<file path="src/rtl/mixer_pkg.sv">
// Shared types and helpers for the time-multiplexed resistive mixer.
// Weights are Q0.16 conductance ratios; samples are unsigned 16-bit.
package mixer_pkg;

    typedef logic [15:0] sample_t;
    typedef logic [15:0] weight_t;

    typedef enum logic [1:0] {
        IDLE,
        ACCUM,
        NORM
    } state_t;

    localparam logic [15:0] SAT_MAX = 16'hFFFF;

    // Accumulator wide enough that NUM_INPUTS full-scale products never wrap.
    function automatic int acc_width(input int n);
        return 32 + $clog2(n);
    endfunction

endpackage

</file>
<file path="src/rtl/weighted_accumulator.sv">
// Registered multiply-add: one 16x16 product folded into a wide
// accumulator per enabled cycle, with synchronous clear.
module weighted_accumulator
    import mixer_pkg::*;
#(
    parameter int AW = 34
) (
    input  logic          clk,
    input  logic          reset,
    input  logic          i_clr,
    input  logic          i_en,
    input  weight_t       i_w,
    input  sample_t       i_s,
    output logic [AW-1:0] o_acc
);

    logic [31:0]   w_prod;
    logic [AW-1:0] r_acc;

    assign w_prod = 32'(i_w) * 32'(i_s);

    always_ff @(posedge clk or posedge reset) begin
        if (reset) begin
            r_acc <= '0;
        end else if (i_clr) begin
            r_acc <= '0;
        end else if (i_en) begin
            r_acc <= r_acc + AW'(w_prod);
        end
    end

    assign o_acc = r_acc;

endmodule

</file>
<file path="src/rtl/resistive_mixer_sequencer.sv">
// N-way resistive mixer: snapshots inputs on sample_en, runs one MAC per
// channel on a shared multiplier, then normalises and saturates.
module resistive_mixer_sequencer
    import mixer_pkg::*;
#(
    parameter int      NUM_INPUTS     = 4,
    parameter weight_t DEFAULT_WEIGHT = weight_t'(65535 / NUM_INPUTS)
) (
    input  logic                                clk,
    input  logic                                reset,
    input  logic                                sample_en,
    input  logic [NUM_INPUTS-1:0][15:0]         inputs,
    input  logic                                cfg_we,
    input  logic [$clog2(NUM_INPUTS)-1:0]       cfg_addr,
    input  logic [15:0]                         cfg_wdata,
    output logic [15:0]                         out,
    output logic                                out_valid,
    output logic                                busy,
    output logic                                overrun
);

    localparam int IDXW = $clog2(NUM_INPUTS);
    localparam int AW   = acc_width(NUM_INPUTS);
    localparam logic [IDXW-1:0] LAST_IDX = IDXW'(NUM_INPUTS - 1);

    state_t r_state;
    state_t w_state_nxt;

    logic [IDXW-1:0]              r_idx;
    logic [NUM_INPUTS-1:0][15:0]  r_samp;
    logic [NUM_INPUTS-1:0][15:0]  r_pend;
    logic [NUM_INPUTS-1:0][15:0]  r_act;
    logic [NUM_INPUTS-1:0][15:0]  w_pend_nxt;
    logic [15:0]                  r_out;
    logic                         r_ovr;

    logic          w_accept;
    logic          w_cfg_ok;
    logic          w_en;
    logic [AW-1:0] w_acc;
    logic [AW-1:0] w_shift;
    logic [15:0]   w_sat;

    assign w_accept = sample_en && (r_state == IDLE);
    assign w_cfg_ok = cfg_we && (int'(cfg_addr) < NUM_INPUTS);
    assign w_en     = (r_state == ACCUM);

    // Merge a same-cycle write so an accepted sample sees it in the copy.
    always_comb begin
        w_pend_nxt = r_pend;
        if (w_cfg_ok) begin
            w_pend_nxt[cfg_addr] = cfg_wdata;
        end
    end

    always_comb begin
        w_state_nxt = r_state;
        unique case (r_state)
            IDLE:    if (sample_en) w_state_nxt = ACCUM;
            ACCUM:   if (r_idx == LAST_IDX) w_state_nxt = NORM;
            NORM:    w_state_nxt = IDLE;
            default: w_state_nxt = IDLE;
        endcase
    end

    always_ff @(posedge clk or posedge reset) begin
        if (reset) begin
            r_state <= IDLE;
            r_idx   <= '0;
            r_samp  <= '0;
            r_pend  <= {NUM_INPUTS{DEFAULT_WEIGHT}};
            r_act   <= {NUM_INPUTS{DEFAULT_WEIGHT}};
            r_out   <= '0;
            r_ovr   <= 1'b0;
        end else begin
            r_state <= w_state_nxt;
            r_pend  <= w_pend_nxt;
            r_ovr   <= sample_en && (r_state != IDLE);
            if (w_accept) begin
                r_samp <= inputs;
                r_act  <= w_pend_nxt;
                r_idx  <= '0;
            end else if (r_state == ACCUM) begin
                r_idx <= r_idx + 1'b1;
            end
            if (r_state == NORM) begin
                r_out <= w_sat;
            end
        end
    end

    weighted_accumulator #(
        .AW(AW)
    ) u_mac (
        .clk   (clk),
        .reset (reset),
        .i_clr (w_accept),
        .i_en  (w_en),
        .i_w   (r_act[r_idx]),
        .i_s   (r_samp[r_idx]),
        .o_acc (w_acc)
    );

    assign w_shift = w_acc >> 16;
    assign w_sat   = (w_shift > AW'(SAT_MAX)) ? SAT_MAX : w_shift[15:0];

    // The fresh result is shown during NORM so it lines up with out_valid.
    assign out       = (r_state == NORM) ? w_sat : r_out;
    assign out_valid = (r_state == NORM);
    assign busy      = (r_state != IDLE);
    assign overrun   = r_ovr;

endmodule

</file>
<file path="config.mk">
export PLATFORM = ihp-sg13g2
export DESIGN_NAME = resistive_mixer_sequencer
export DESIGN_NICKNAME = d
export VERILOG_FILES = /design/src/rtl/mixer_pkg.sv /design/src/rtl/weighted_accumulator.sv /design/src/rtl/resistive_mixer_sequencer.sv
export SDC_FILE = /design/constraint.sdc
export NUM_CORES = 1
export LEC_CHECK = 0
export BUFFER_PORTS_ARGS = -buffer_cell sg13g2_buf_2
export CAP_MARGIN = 20
export CORE_MARGIN = 24
export CORE_UTILIZATION = 30
export DETAILED_ROUTE_END_ITERATION = 10
export PLACE_DENSITY = 0.49
export SYNTH_ARGS = -nofsm -noshare
export SYNTH_HDL_FRONTEND = slang
export SYNTH_SLANG_ARGS = --single-unit
</file>
<file path="constraint.sdc">
create_clock -name clk -period 5.42 [get_ports clk]
set_clock_uncertainty 0.05 [all_clocks]
set_input_delay 0.813 -clock clk [delete_from_list [all_inputs] [get_ports clk]]
set_output_delay 0.813 -clock clk [all_outputs]
set_load 0.03 [all_outputs]
</file>
Word-level counts from Yosys, hierarchy flattened --
Cells that the tools add are included.
Word-level totals: output and inout port bits 19, input bits 86, logic and storage cells 53, bits in registers 247
Cells by class: add/sub/neg operators 2, equality and inequality tests 5, reduce and logical (&&, ||, !) cells 7, muxes and demuxes 17, magnitude comparators 4, $mul 1
Operator list (number):
- $mux W16 | 5
- $mux W34 | 2
- $bmux W16 S2 | 2
- $bwmux W64 | 1
- $mux W64 | 1
- $add A34 B32 Y34 | 1
- $demux W16 S2 | 1
- $mul A16 B16 Y32 | 1
- $gt A18 B16 Y1 const B | 1
- $mux W2 | 4
- $lt A2 B3 Y1 const B | 2
- $eq A2 B2 Y1 const B | 2
- $ne A2 B2 Y1 const B | 2
- $pmux W2 S2 | 1
- $reduce_bool A2 Y1 | 2
- $logic_and A1 B1 Y1 | 3
- $add A2 B1 Y2 const B | 1
- $eq A2 B1 Y1 const B | 1
- $ge A2 B1 Y1 const B | 1
- $logic_not A2 Y1 | 1
- $reduce_and A2 Y1 | 1

Longest topological paths before layout --
Gate-level depths: netlist of the first run.
depth after elaboration 6, gate-level depth with buffers 40, gate-level depth less buffers 26

By module --
A second synthesis of the first run with hierarchy kept.
Unflattened totals: cell total of the unflattened synthesis 3200, area total of the unflattened synthesis 45240.8 sq um
By module, submodules not included:
- weighted_accumulator | area each 28726.7 sq um, sequential area each 1665.6 sq um, instances 1, cells an instance 2584
- resistive_mixer_sequencer | area each 16514.1 sq um, sequential area each 10434.6 sq um, instances 1, cells an instance 616

Worst setup path before layout of the first run --
OpenSTA, ideal clock, no wires.
path type register to register, start reg r_idx[0], end reg u_mac.r_acc[30] (netlist: u_mac.o_acc[30]), setup time 0.126 ns, buffers on the path 9, cell stages (with the launch flop) 35, data arrival time 4.392 ns, period minus slack after synthesis 4.569 ns, data required time 5.244 ns, path slack 0.851 ns, cells stage by stage dfrbpq_1 buf_16 buf_16 buf_16 mux4_1 buf_8 nand2b_2 xor2_1 xor2_1 xnor2_1 xor2_1 buf_8 a221oi_1 or4_1 and4_1 or4_1 mux2_1 or4_1 buf_2 xnor2_1 nand4_1 nor3_2 o21ai_1 buf_4 a21oi_1 o21ai_1 a22oi_1 buf_4 or2_1 buf_2 a21oi_1 or2_1 a221oi_1 xnor2_1 o21ai_1
On the way: word-level cells in the longest chain between the ends 6, elaborated cells between the ends (all ways) 8, those cells by class add/sub (1); mul (1); mux (6)
RTL lines:
- start, declared | RTL line resistive_mixer_sequencer.sv:29 | logic [IDXW-1:0] r_idx;
- start signal, assigned | RTL line resistive_mixer_sequencer.sv:84 | r_idx <= r_idx + 1'b1;
- $bmux W16 S2, on equally long branches | RTL line resistive_mixer_sequencer.sv:99, resistive_mixer_sequencer.sv:100
- $mux W16, on equally long branches | RTL line resistive_mixer_sequencer.sv:99, resistive_mixer_sequencer.sv:100
- $mul A16 B16 Y32 (*) | RTL line weighted_accumulator.sv:20 | assign w_prod = 32'(i_w) * 32'(i_s);
- $add A34 B32 Y34 (*) | RTL line weighted_accumulator.sv:28 | r_acc <= r_acc + AW'(w_prod);
- $mux W34 (*) | RTL line weighted_accumulator.sv:27 | end else if (i_en) begin
- $mux W34 (*) | RTL line weighted_accumulator.sv:25 | end else if (i_clr) begin
- end signal, assigned | RTL line weighted_accumulator.sv:28
- end, declared | RTL line weighted_accumulator.sv:18 | logic [AW-1:0] r_acc;
Every way passes the cells marked *; elsewhere a longest branch is shown, timed or not. The select of a mux whose other input is x is not followed. A chain may end at the register's enable or synchronous reset.

Final worst setup path of the first run --
start reg r_idx[0], end reg u_mac.r_acc[32] (netlist: u_mac.o_acc[32])
The elaborated chain is that of the path after synthesis.

==> key figures, run 1 <==
Status
  – Run status: completed

Clock network
  – Hold-fix buffers, CTS: 0
  – Clock buffer depth: 3
  – CTS tree: built
  – Clock root buffer: buf_16
  – Worst-Skew Late Latency: 0.28 ns
  – TritonCTS Buffers: 41
  – Clock slew at reported path FFs: 0.03 ns
  – CTS sink cnt: 247
  – H-Tree Depth: 3

Die
  – Total die area: 0.194 mm2
  – Site Rows: 103
  – Die X: 440 um
  – # Taps: 0
  – Core area: 0.153 mm2
  – I/O Pins: 105
  – Initial Util: 30.3%
  – Die H: 440 um

STA
  – Final hold slack: 0.231 ns
  – Hold Fails Final Rpt: 0
  – Slew HR: 72.7%
  – Unrepaired setup endpoints after global routing: yes
  – Max-fanout violation count: 0
  – Highest clock rate: 192 MHz
  – Worst slew pin tran: 0.685 ns
  – Slew Viols, Final: 0
  – Final setup fails: 0
  – Tmin final: 5.21 ns
  – Tcrit/Tclk final: 96.2%

Route
  – DRT iter0 DRCs: 1049
  – Post-route DRC: 0
  – Metal4 wire length: 2160 um
  – Post-Route WL: 106000 um
  – DR vias: 23700
  – Routed Antenna Nets: 0
  – First drt pass iteration count: 5
  – Average wire per standard cell: 28.7 um
  – Via-to-Cell Ratio: 6.40
  – Metal2 wire length: 55200 um
  – Metal3 WL: 49100 um

Worst hold path
  – Worst Hold Class: reg2reg

Cells and area
  – Non-Filler Instances: 3706
  – Synth-to-layout area growth: 9.51%
  – Share of post-route cells with drive strength above 1: 9.69%
  – Layout Nets: 3790
  – ANT cells: 0
  – Post-route cell area: 0.0506 mm2
  – Post-layout util: 33.1%

Logic synthesis
  – Most area-hungry cell type in the Yosys netlist: dfrbpq_1
  – Ys flop type: dfrbpq_1
  – Post-synth cell types: 38
  – Yosys warns: 1
  – Seq/Total Area, Yosys: 26.2%
  – Area share of the largest cell type after synthesis: 26.2%
  – Synth Register Bits: 247
  – Mapped Nets: 3501
  – Mean Syn Cell Area: 13.5 um2
  – Mapped cell area: 0.0462 mm2
  – Synth top area cells: dfrbpq_1 (26%), xnor2_1 (11%), mux2_1 (6.3%)
  – Post-Syn Instances: 3415

Place
  – Port buffer count: 104
  – Post-place instance area: 0.0463 mm2
  – DP HPWL: 85900 um
  – GP Congestion: 0.480
  – Placed cells: 3450

Global route
  – Grt ovf: 0
  – Initial antenna violation count: 0
  – Largest net degree at the start of global routing: 9
  – Vias in the first global route: 23500
  – First-pass GRT wire length: 160000 um
  – Total GRT Usage: 6.86%

Setup path
  – Maximum fanout along the worst path: 8
  – Critical path type: reg2reg
  – Worst Setup End Kind: flip-flop
  – Critical path arrival: 5.32 ns
  – CP max stage delay: 0.25 ns
  – Critical-path top delay cell: dfrbpq_2
  – WP data required: 5.52 ns
  – CP startpoint kind: flip-flop

Job
  – Max Cap Viol: 0
[state kept, by name (all words and copies together) (netlist names)]
signal       cells
r_out           16
overrun          1
r_pend          64
r_act           64
r_idx            2
r_samp          64
r_state          2
u_mac.o_acc     34
[per-layer routing]
layer   track usage [%]  share of wire (%)  vias up
Metal3             11.7                 46      350
Metal4           0.0299                2.0        6
Metal1                -                  -    12400
Metal2             16.1                 52    10900
Metal5                0              0.013        -
[repair_timing]
action / in CTS / in global routing
pin swaps: 5 / 136
resized for setup: 8 / 97
endpoints found under the setup margin: 4 / 8
hold endpoints to repair: 0 / 0
setup buffers: 20 / 191
[synth_stat cells (21+ instances only)]
cell      count
xnor2_1     361
o21ai_1     317
nand2_1     313
buf_1       263
dfrbpq_1    247
a21oi_1     177
nor2_1      172
nor2b_1     171
mux2_1      160
a21o_1      124
xor2_1      115
nand3_1     108
nand2b_1    105
a22oi_1      84
inv_1        84
or2_1        74
buf_2        69
and2_1       68
nor3_1       68
nand4_1      49
a221oi_1     47
or3_1        37
and4_1       35
mux4_1       32
nor4_1       25
buf_4        24
and3_1       23
nand3b_1     21
[critical path: cells and delay by family (launching register included)]
family,cells,cell delay [ns]
simple gates,8,1.29
compound gates,13,1.60
mux,2,0.35
xor+xnor,3,0.54
buf+inv,8,0.98
flops,1,0.25
[metrics by stage]
step                      setup slack, ns  TNS [ns]
after detailed placement           -0.168    -0.430
after global placement             -0.187    -0.446
after CTS                         0.00859         0
after floorplan                     0.174         0
final                               0.207         0
after global routing               -0.163    -0.651
[cells by family (layout without fill, tap and decap cells)]
family | after synthesis | after routing | synth area share (%)
and+or+nand+nor | 1295 | 1295 | 25.2
AOI/OAI and AO/OA | 750 | 750 | 16.6
xor gates and xnor gates | 476 | 476 | 15.0
buffers and inverters | 455 | 746 | 8.14
DFF | 247 | 247 | 26.2
muxes | 192 | 192 | 8.93
[layout make-up]
class / count / area (um2)
Fill cell: 10200 / 102000
Clock inverter: 4 / 30.8
Sequential cell: 247 / 12100
Inverter: 84 / 459
Multi-Input combinational cell: 2713 / 30700
Timing Repair Buffer: 617 / 5470
Clock buffer: 41 / 1860
[final timing paths]
kind	from	to	slack [ns]	cells past startpoint
min reg2reg	u_mac.o_acc[24]	u_mac.o_acc[24]	0.23	2
max reg2reg	r_idx[0]	u_mac.o_acc[32]	0.21	34
max in group asynchronous	reset	r_pend[4]	3.10	8
min	u_mac.o_acc[24]	u_mac.o_acc[24]	0.23	2
max	r_idx[0]	u_mac.o_acc[32]	0.21	34
min in group asynchronous	reset	r_act[61]	1.01	3
[cells in the final DEF, fill, tap and decap left out, types with 14 or more instances in the layout]
cell type / n
a21oi_1: 164
nor2_1: 167
nand2_1: 309
mux2_1: 159
and4_1: 33
nor4_1: 22
buf_2: 170
nand3b_1: 21
nor3_1: 62
xor2_1: 115
mux4_1: 32
or3_1: 37
a21oi_2: 14
buf_1: 398
inv_1: 84
nand3_1: 108
nand4_1: 49
xnor2_1: 361
a221oi_1: 47
a21o_1: 122
nor2b_1: 142
nand2b_1: 99
buf_8: 33
dfrbpq_1: 245
o21ai_1: 317
and2_1: 67
or2_1: 74
buf_16: 42
a22oi_1: 84
nor2b_2: 40
and3_1: 22
buf_4: 15
Power of run 1 is left out: the tool's default activity adds up to more than one toggle a clock period on the data nets, which glitch-free logic cannot reach.
==> inputs of run 2 (changes only) <==
--- a/config.mk
+++ b/config.mk
@@ -5,7 +5,7 @@
 export SDC_FILE = /design/constraint.sdc
 export NUM_CORES = 1
 export LEC_CHECK = 0
-export BUFFER_PORTS_ARGS = -buffer_cell sg13g2_buf_2
+export BUFFER_PORTS_ARGS = -buffer_cell sg13g2_buf_4
 export CAP_MARGIN = 20
 export CORE_MARGIN = 24
 export CORE_UTILIZATION = 30
==> constraint.sdc (replaced) <==
create_clock -name clk -period 4.7 [get_ports clk]
set_clock_uncertainty 0.05 [all_clocks]
set_input_delay 0.705 -clock clk [delete_from_list [all_inputs] [get_ports clk]]
set_output_delay 0.705 -clock clk [all_outputs]
set_load 0.03 [all_outputs]
==> run 2 against run 1 <==
  * The run now ends with setup timing unresolved
  * Worst setup slack got worse by 0.50 ns
  * Routed wire length rose by 3.8%
  * Register-to-register slack got worse by 0.50 ns
  * Fmax rose by 4.4%
  * Non-clock buffer count rose by 871
  * Largest cell class unchanged
  * Highest routed layer unchanged
  * First-iteration DRC count rose by 9.7%
  * Critical path depth rose by 13
==> key figures, run 2 (same netlist as run 1, synthesis figures left out) <==
Setup path
  – FF-to-FF End: u_mac.o_acc[21]
  – CP most frequent cell: buf_1
  – CP max stage delay: 0.29 ns (+0.04 ns)
  – Reg2reg start: r_idx[0]
  – R2R depth: 47 (+38%)
  – Critical path arrival: 5.10 ns (-0.22 ns)
  – Maximum fanout along the worst path: 7 (-1)
  – Worst Setup End Kind: flip-flop
  – Critical path type: reg2reg
  – CP startpoint kind: flip-flop
  – WP data required: 4.80 ns (-0.72 ns)
  – R2R setup slack: -0.29 ns (-0.50 ns)
  – Critical-path top delay cell: mux4_1

Cells and area
  – Most frequent cells in the layout: buf_1 (1166), xnor2_1 (361), o21ai_1 (317)
  – Share of post-route cells with drive strength above 1: 10.5% (+0.79 points)
  – Largest registers: r_act (64), r_pend (64), r_samp (64)
  – ANT cells: 0 (unchanged)
  – Layout Nets: 4660 (+23%)
  – Most common cell after layout, fill and taps aside: buf_1
  – Synth-to-layout area growth: 26.3%

Die
  – Site Rows: 103 (unchanged)
  – Die H: 440 um (unchanged)
  – Total die area: 0.194 mm2 (unchanged)
  – I/O Pins: 105 (unchanged)
  – Die X: 440 um (unchanged)
  – Core area: 0.153 mm2 (unchanged)
  – # Taps: 0 (unchanged)
  – Initial Util: 30.3% (unchanged)

STA
  – Worst setup margin: -0.295 ns (-0.502 ns)
  – Highest clock rate: 200 MHz (+4.4%)
  – Final setup fails: 5 (+5)
  – Hold Fails Final Rpt: 0 (unchanged)
  – Tmin final: 4.99 ns (-0.218 ns)
  – Unrepaired setup endpoints after global routing: yes
  – Worst slew pin tran: 0.631 ns (-0.0541 ns)
  – Slew HR: 74.9% (+2.2 points)
  – Slew Viols, Final: 0 (unchanged)
  – Tcrit/Tclk final: 106% (+10 points)
  – Max-fanout violation count: 0 (unchanged)

Clock network
  – CTS sink cnt: 247 (unchanged)
  – CTS tree: built
  – Worst-Skew Late Latency: 0.28 ns (about the same)
  – TritonCTS Buffers: 40 (-2.4%)
  – Hold-fix buffers, CTS: 0 (unchanged)
  – Clock buffer depth: 3 (unchanged)
  – Clock slew at reported path FFs: 0.02 ns (about the same)
  – Clock root buffer: buf_16
  – H-Tree Depth: 3 (unchanged)

Place
  – Port buffer count: 104 (unchanged)
  – DP HPWL: 91400 um (+6.4%)
  – Pre-CTS setup slack: -0.338 ns (-0.169 ns)
  – GP Congestion: 0.484 (+0.88%)

Route
  – First drt pass iteration count: 7 (+2)
  – Via-to-Cell Ratio: 5.70 (-11%)
  – Post-route DRC: 0 (unchanged)
  – Average wire per standard cell: 24.2 um (-16%)
  – Post-Route WL: 111000 um (+3.8%)
  – DRT iter0 DRCs: 1151 (+9.7%)
  – Routed Antenna Nets: 0 (unchanged)
  – DR vias: 26100 (+10%)

Global route
  – First-pass GRT wire length: 171000 um (+6.9%)
  – Initial antenna violation count: 0 (unchanged)
  – Vias in the first global route: 26600 (+13%)
  – Largest net degree at the start of global routing: 9 (unchanged)
  – Total GRT Usage: 7.24% (+0.38 points)
  – Grt ovf: 0 (unchanged)

Worst hold path
  – Min-delay src: u_mac.o_acc[24]
  – Hold endpoint: u_mac.o_acc[24]
  – Worst Hold Class: reg2reg
  – WHS Path Cells: 2 (unchanged)

Job
  – Max Cap Viol: 0 (unchanged)

Status
  – Run status: complete, but fails checks
  – Failing checks: setup timing
[run 2: changes by cell type in the layout (fill, tap and decap cells not counted), sizes merged]
| cell | change |
|---|---|
| buf | +871 |
| inv | -3 |
[run 2: through the flow]
| stage | area, um2 | utilization (%) | hold WS [ns] | cells | setup TNS [ns] |
|---|---|---|---|---|---|
| final | 58300 | 38.2 | 0.236 | 4574 | -1.09 |
| after global routing | 58300 | 38.2 | 0.259 | 4574 | -4.90 |
| after CTS | 57600 | 37.7 | 0.241 | 4518 | -0.885 |
| after detailed placement | 54500 | 35.7 | 0.235 | 4369 | -1.56 |
| after global placement | 54500 | 35.7 | 0.229 | 4369 | -1.33 |
| after floorplan | 46200 | - | 0.216 | 3415 | 0 |
[run 2: worst max-delay path, delay by kind of cell, from the launching register on]
kind                   cells  cell delay, ns
multiplexers               2            0.43
XOR/XNOR                   5            0.64
AND/OR/NAND/NOR            4            0.35
buffers and inverters     28            2.19
AO/OA/AOI/OAI              8            0.99
flip-flops                 1            0.20
[run 2: layer usage]
metal   vias up  GRT usage, %  wire, um
Metal3      329          12.4     50900
Metal1    14200             -         -
Metal5        -             0        29
Metal4        4        0.0791      2300
Metal2    11600          16.9     57300
[run 2: timing repair]
action	4_1_cts	5_1_grt
endpoints found under the setup margin	8	10
setup buffers	107	58
gates cloned	0	0
gates resized for setup	83	68
pin swaps	137	105
[run 2: worst max path at each step]
| stage | startpoint | end | slack [ns] | cells past startpoint |
|---|---|---|---|---|
| 6_report | r_idx[0] | u_mac.o_acc[21] | -0.29 | 47 |
| 5_1_grt | r_idx[0] | u_mac.o_acc[31] | -0.72 | 39 |
| 4_1_cts | r_idx[0] | u_mac.o_acc[33] | -0.20 | 37 |
| 3_5_place_dp | r_idx[0] | u_mac.o_acc[33] | -0.34 | 35 |
| 3_3_place_gp | r_idx[0] | u_mac.o_acc[32] | -0.28 | 38 |
| 2_1_floorplan | r_idx[0] | u_mac.o_acc[30] | 0.13 | 34 |
[run 2: final cells by class]
cell class | instances | area (um2)
clock buffers | 41 | 1860
clock inverters | 1 | 5.44
fillers | 9990 | 94400
inverters | 84 | 459
multi-input cells | 2713 | 30800
flip-flops and latches | 247 | 12100
repair buffers | 1488 | 13100
Power of run 2 is left out for the same reason.
==> inputs of run 3 (changes only) <==
--- a/config.mk
+++ b/config.mk
@@ -11,6 +11,7 @@
 export CORE_UTILIZATION = 30
 export DETAILED_ROUTE_END_ITERATION = 10
 export PLACE_DENSITY = 0.49
+export SKIP_LAST_GASP = 1
 export SYNTH_ARGS = -nofsm -noshare
 export SYNTH_HDL_FRONTEND = slang
 export SYNTH_SLANG_ARGS = --single-unit
==> run 3 against run 2 <==
  * Final cell count is the same
  * Highest routed layer is now Metal4
  * Largest cell class unchanged
  * Critical endpoint unchanged
  * Design area is essentially flat
  * Critical path type unchanged
  * Worst hold slack is essentially flat
  * Non-clock buffer count is the same
  * Fmax shrank 0.50%
  * Die area is the same
  * Utilization is essentially flat
  * Clock-buffer cell count is the same
  * Sequential cell count is the same
  * The run still ends with setup timing unresolved
  * Routed wire length is essentially flat
==> key figures, run 3 (same netlist as run 1, synthesis figures left out) <==
Status
  – Run status: complete, but fails checks
  – Failing checks: setup timing

STA
  – Hold Fails Final Rpt: 0 (unchanged)
  – Highest clock rate: 199 MHz (-0.50%)
  – Slew Viols, Final: 0 (unchanged)
  – Worst setup margin: -0.320 ns (-0.0252 ns)
  – Post-route setup TNS: -1.11 ns (-0.0168 ns)
  – Max-fanout violation count: 0 (unchanged)
  – Tmin final: 5.02 ns (+0.0252 ns)
  – Final hold slack: 0.236 ns (-0.0000580 ns)
  – Tcrit/Tclk final: 107% (+0.54 points)
  – Unrepaired setup endpoints after global routing: yes
  – Final setup fails: 6 (+1)
  – Slew HR: 75.0% (+0.14 points)
  – Worst slew pin tran: 0.627 ns (-0.00345 ns)

Clock network
  – Clock root buffer: buf_16
  – CTS tree: built
  – CTS sink cnt: 247 (unchanged)
  – TritonCTS Buffers: 40 (unchanged)
  – H-Tree Depth: 3 (unchanged)
  – Clock buffer depth: 3 (unchanged)
  – Worst-Skew Late Latency: 0.28 ns (about the same)
  – Clock slew at reported path FFs: 0.02 ns (about the same)

Global route
  – Vias in the first global route: 26600 (unchanged)
  – Total GRT Usage: 7.24% (unchanged)
  – First-pass GRT wire length: 171000 um (unchanged)
  – GR Metal2 Demand/Resource: 16.9% (unchanged)
  – Metal3 GRT Util: 12.4% (unchanged)
  – Initial antenna violation count: 0 (unchanged)
  – Largest net degree at the start of global routing: 9 (unchanged)
  – Most crowded layer after global routing: Metal2
  – Metal4 GRT Util: 0.0791% (unchanged)
  – Grt ovf: 0 (unchanged)

Setup path
  – CP max stage delay: 0.21 ns (-0.08 ns)
  – Critical-path top delay cell: mux4_1
  – Buf/Inv on CP: 28 (unchanged)
  – Maximum fanout along the worst path: 7 (unchanged)
  – Critical path arrival: 5.12 ns (+0.02 ns)
  – CP startpoint kind: flip-flop
  – WP data required: 4.80 ns (about the same)
  – Reg2reg start: r_idx[0]
  – Critical path type: reg2reg
  – CP most frequent cell: buf_1
  – Critical path launch point: r_idx[0]
  – Top delay family on crit path: buffers and inverters
  – Worst Setup End Kind: flip-flop

Worst hold path
  – Worst Hold Class: reg2reg
  – Min-delay src: u_mac.o_acc[24]

Cells and area
  – Synth-to-layout area growth: 26.2% (about the same)
  – Most common cell after layout, fill and taps aside: buf_1
  – Area of the multi-input gates: 0.0308 mm2 (about the same)
  – ANT cells: 0 (unchanged)
  – Share of post-route cells with drive strength above 1: 10.3% (-0.13 points)
  – Most frequent cells in the layout: buf_1 (1170), xnor2_1 (361), o21ai_1 (317)
  – Layout Nets: 4660 (unchanged)
  – Post-layout util: 38.2% (about the same)
  – Reg area: 0.0121 mm2 (unchanged)
  – Largest registers: r_act (64), r_pend (64), r_samp (64)
  – Fillers: 9987 (-0.030%)

Die
  – Die H: 440 um (unchanged)
  – Total die area: 0.194 mm2 (unchanged)
  – I/O Pins: 105 (unchanged)
  – Core area: 0.153 mm2 (unchanged)
  – Site Rows: 103 (unchanged)
  – Die X: 440 um (unchanged)
  – # Taps: 0 (unchanged)
  – Initial Util: 30.3% (unchanged)

Route
  – Post-Route WL: 110000 um (about the same)
  – Routed Antenna Nets: 0 (unchanged)
  – First drt pass iteration count: 6 (-1)
  – Via-to-Cell Ratio: 5.71 (about the same)
  – DRT iter0 DRCs: 1151 (unchanged)
  – Post-route DRC: 0 (unchanged)
  – Average wire per standard cell: 24.2 um (about the same)
  – DR vias: 26100 (+0.073%)

Job
  – Max Cap Viol: 0 (unchanged)

Place
  – GP Congestion: 0.484 (unchanged)
  – DP HPWL: 91400 um (unchanged)
  – Port buffer count: 104 (unchanged)
## run 3: layout make-up
cell class / instances / share of cell area [%]
sequential: 247 / 20.8
clock inverter: 1 / 0.00934
clock buffer: 41 / 3.19
multi-input combinational: 2713 / 52.8
inverter: 84 / 0.787
timing repair buffer: 1488 / 22.5
## run 3: worst paths after layout
kind	end	slack (ns)	cells after the start
worst max-delay path	u_mac.o_acc[21]	-0.32	47
worst min-delay path	u_mac.o_acc[24]	0.24	2
worst max register to register	u_mac.o_acc[21]	-0.32	47
worst min register to register	u_mac.o_acc[24]	0.24	2
max in group asynchronous	r_samp[4]	2.86	7
min in group asynchronous	r_act[30]	0.82	3
## run 3: layer usage
metal	vias to the layer above	wire, um
Metal5	-	0
Metal4	0	2210
Metal3	325	51000
Metal2	11600	57300
Metal1	14200	-
## run 3: worst min-delay path: stages, from the launching register on
cell	delay, ns
dfrbpq_1	0.17
nand3_1	0.04
o21ai_1	0.04
## run 3: per-stage QoR
step	instance area (um2)	setup slack [ns]	instances
floorplan	46200	0.131	3415
global placement	54500	-0.279	4369
detailed placement	54500	-0.338	4369
CTS	57600	-0.196	4518
global route	58300	-0.740	4574
finish	58300	-0.320	4574
## run 3: repair_timing
item	in CTS	in global routing
gates cloned	0	0
pin swaps	136	106
resized for setup	83	62
setup buffers	107	58
endpoints found under the setup margin	8	10
hold buffers	0	0
Power of run 3 is left out for the same reason.
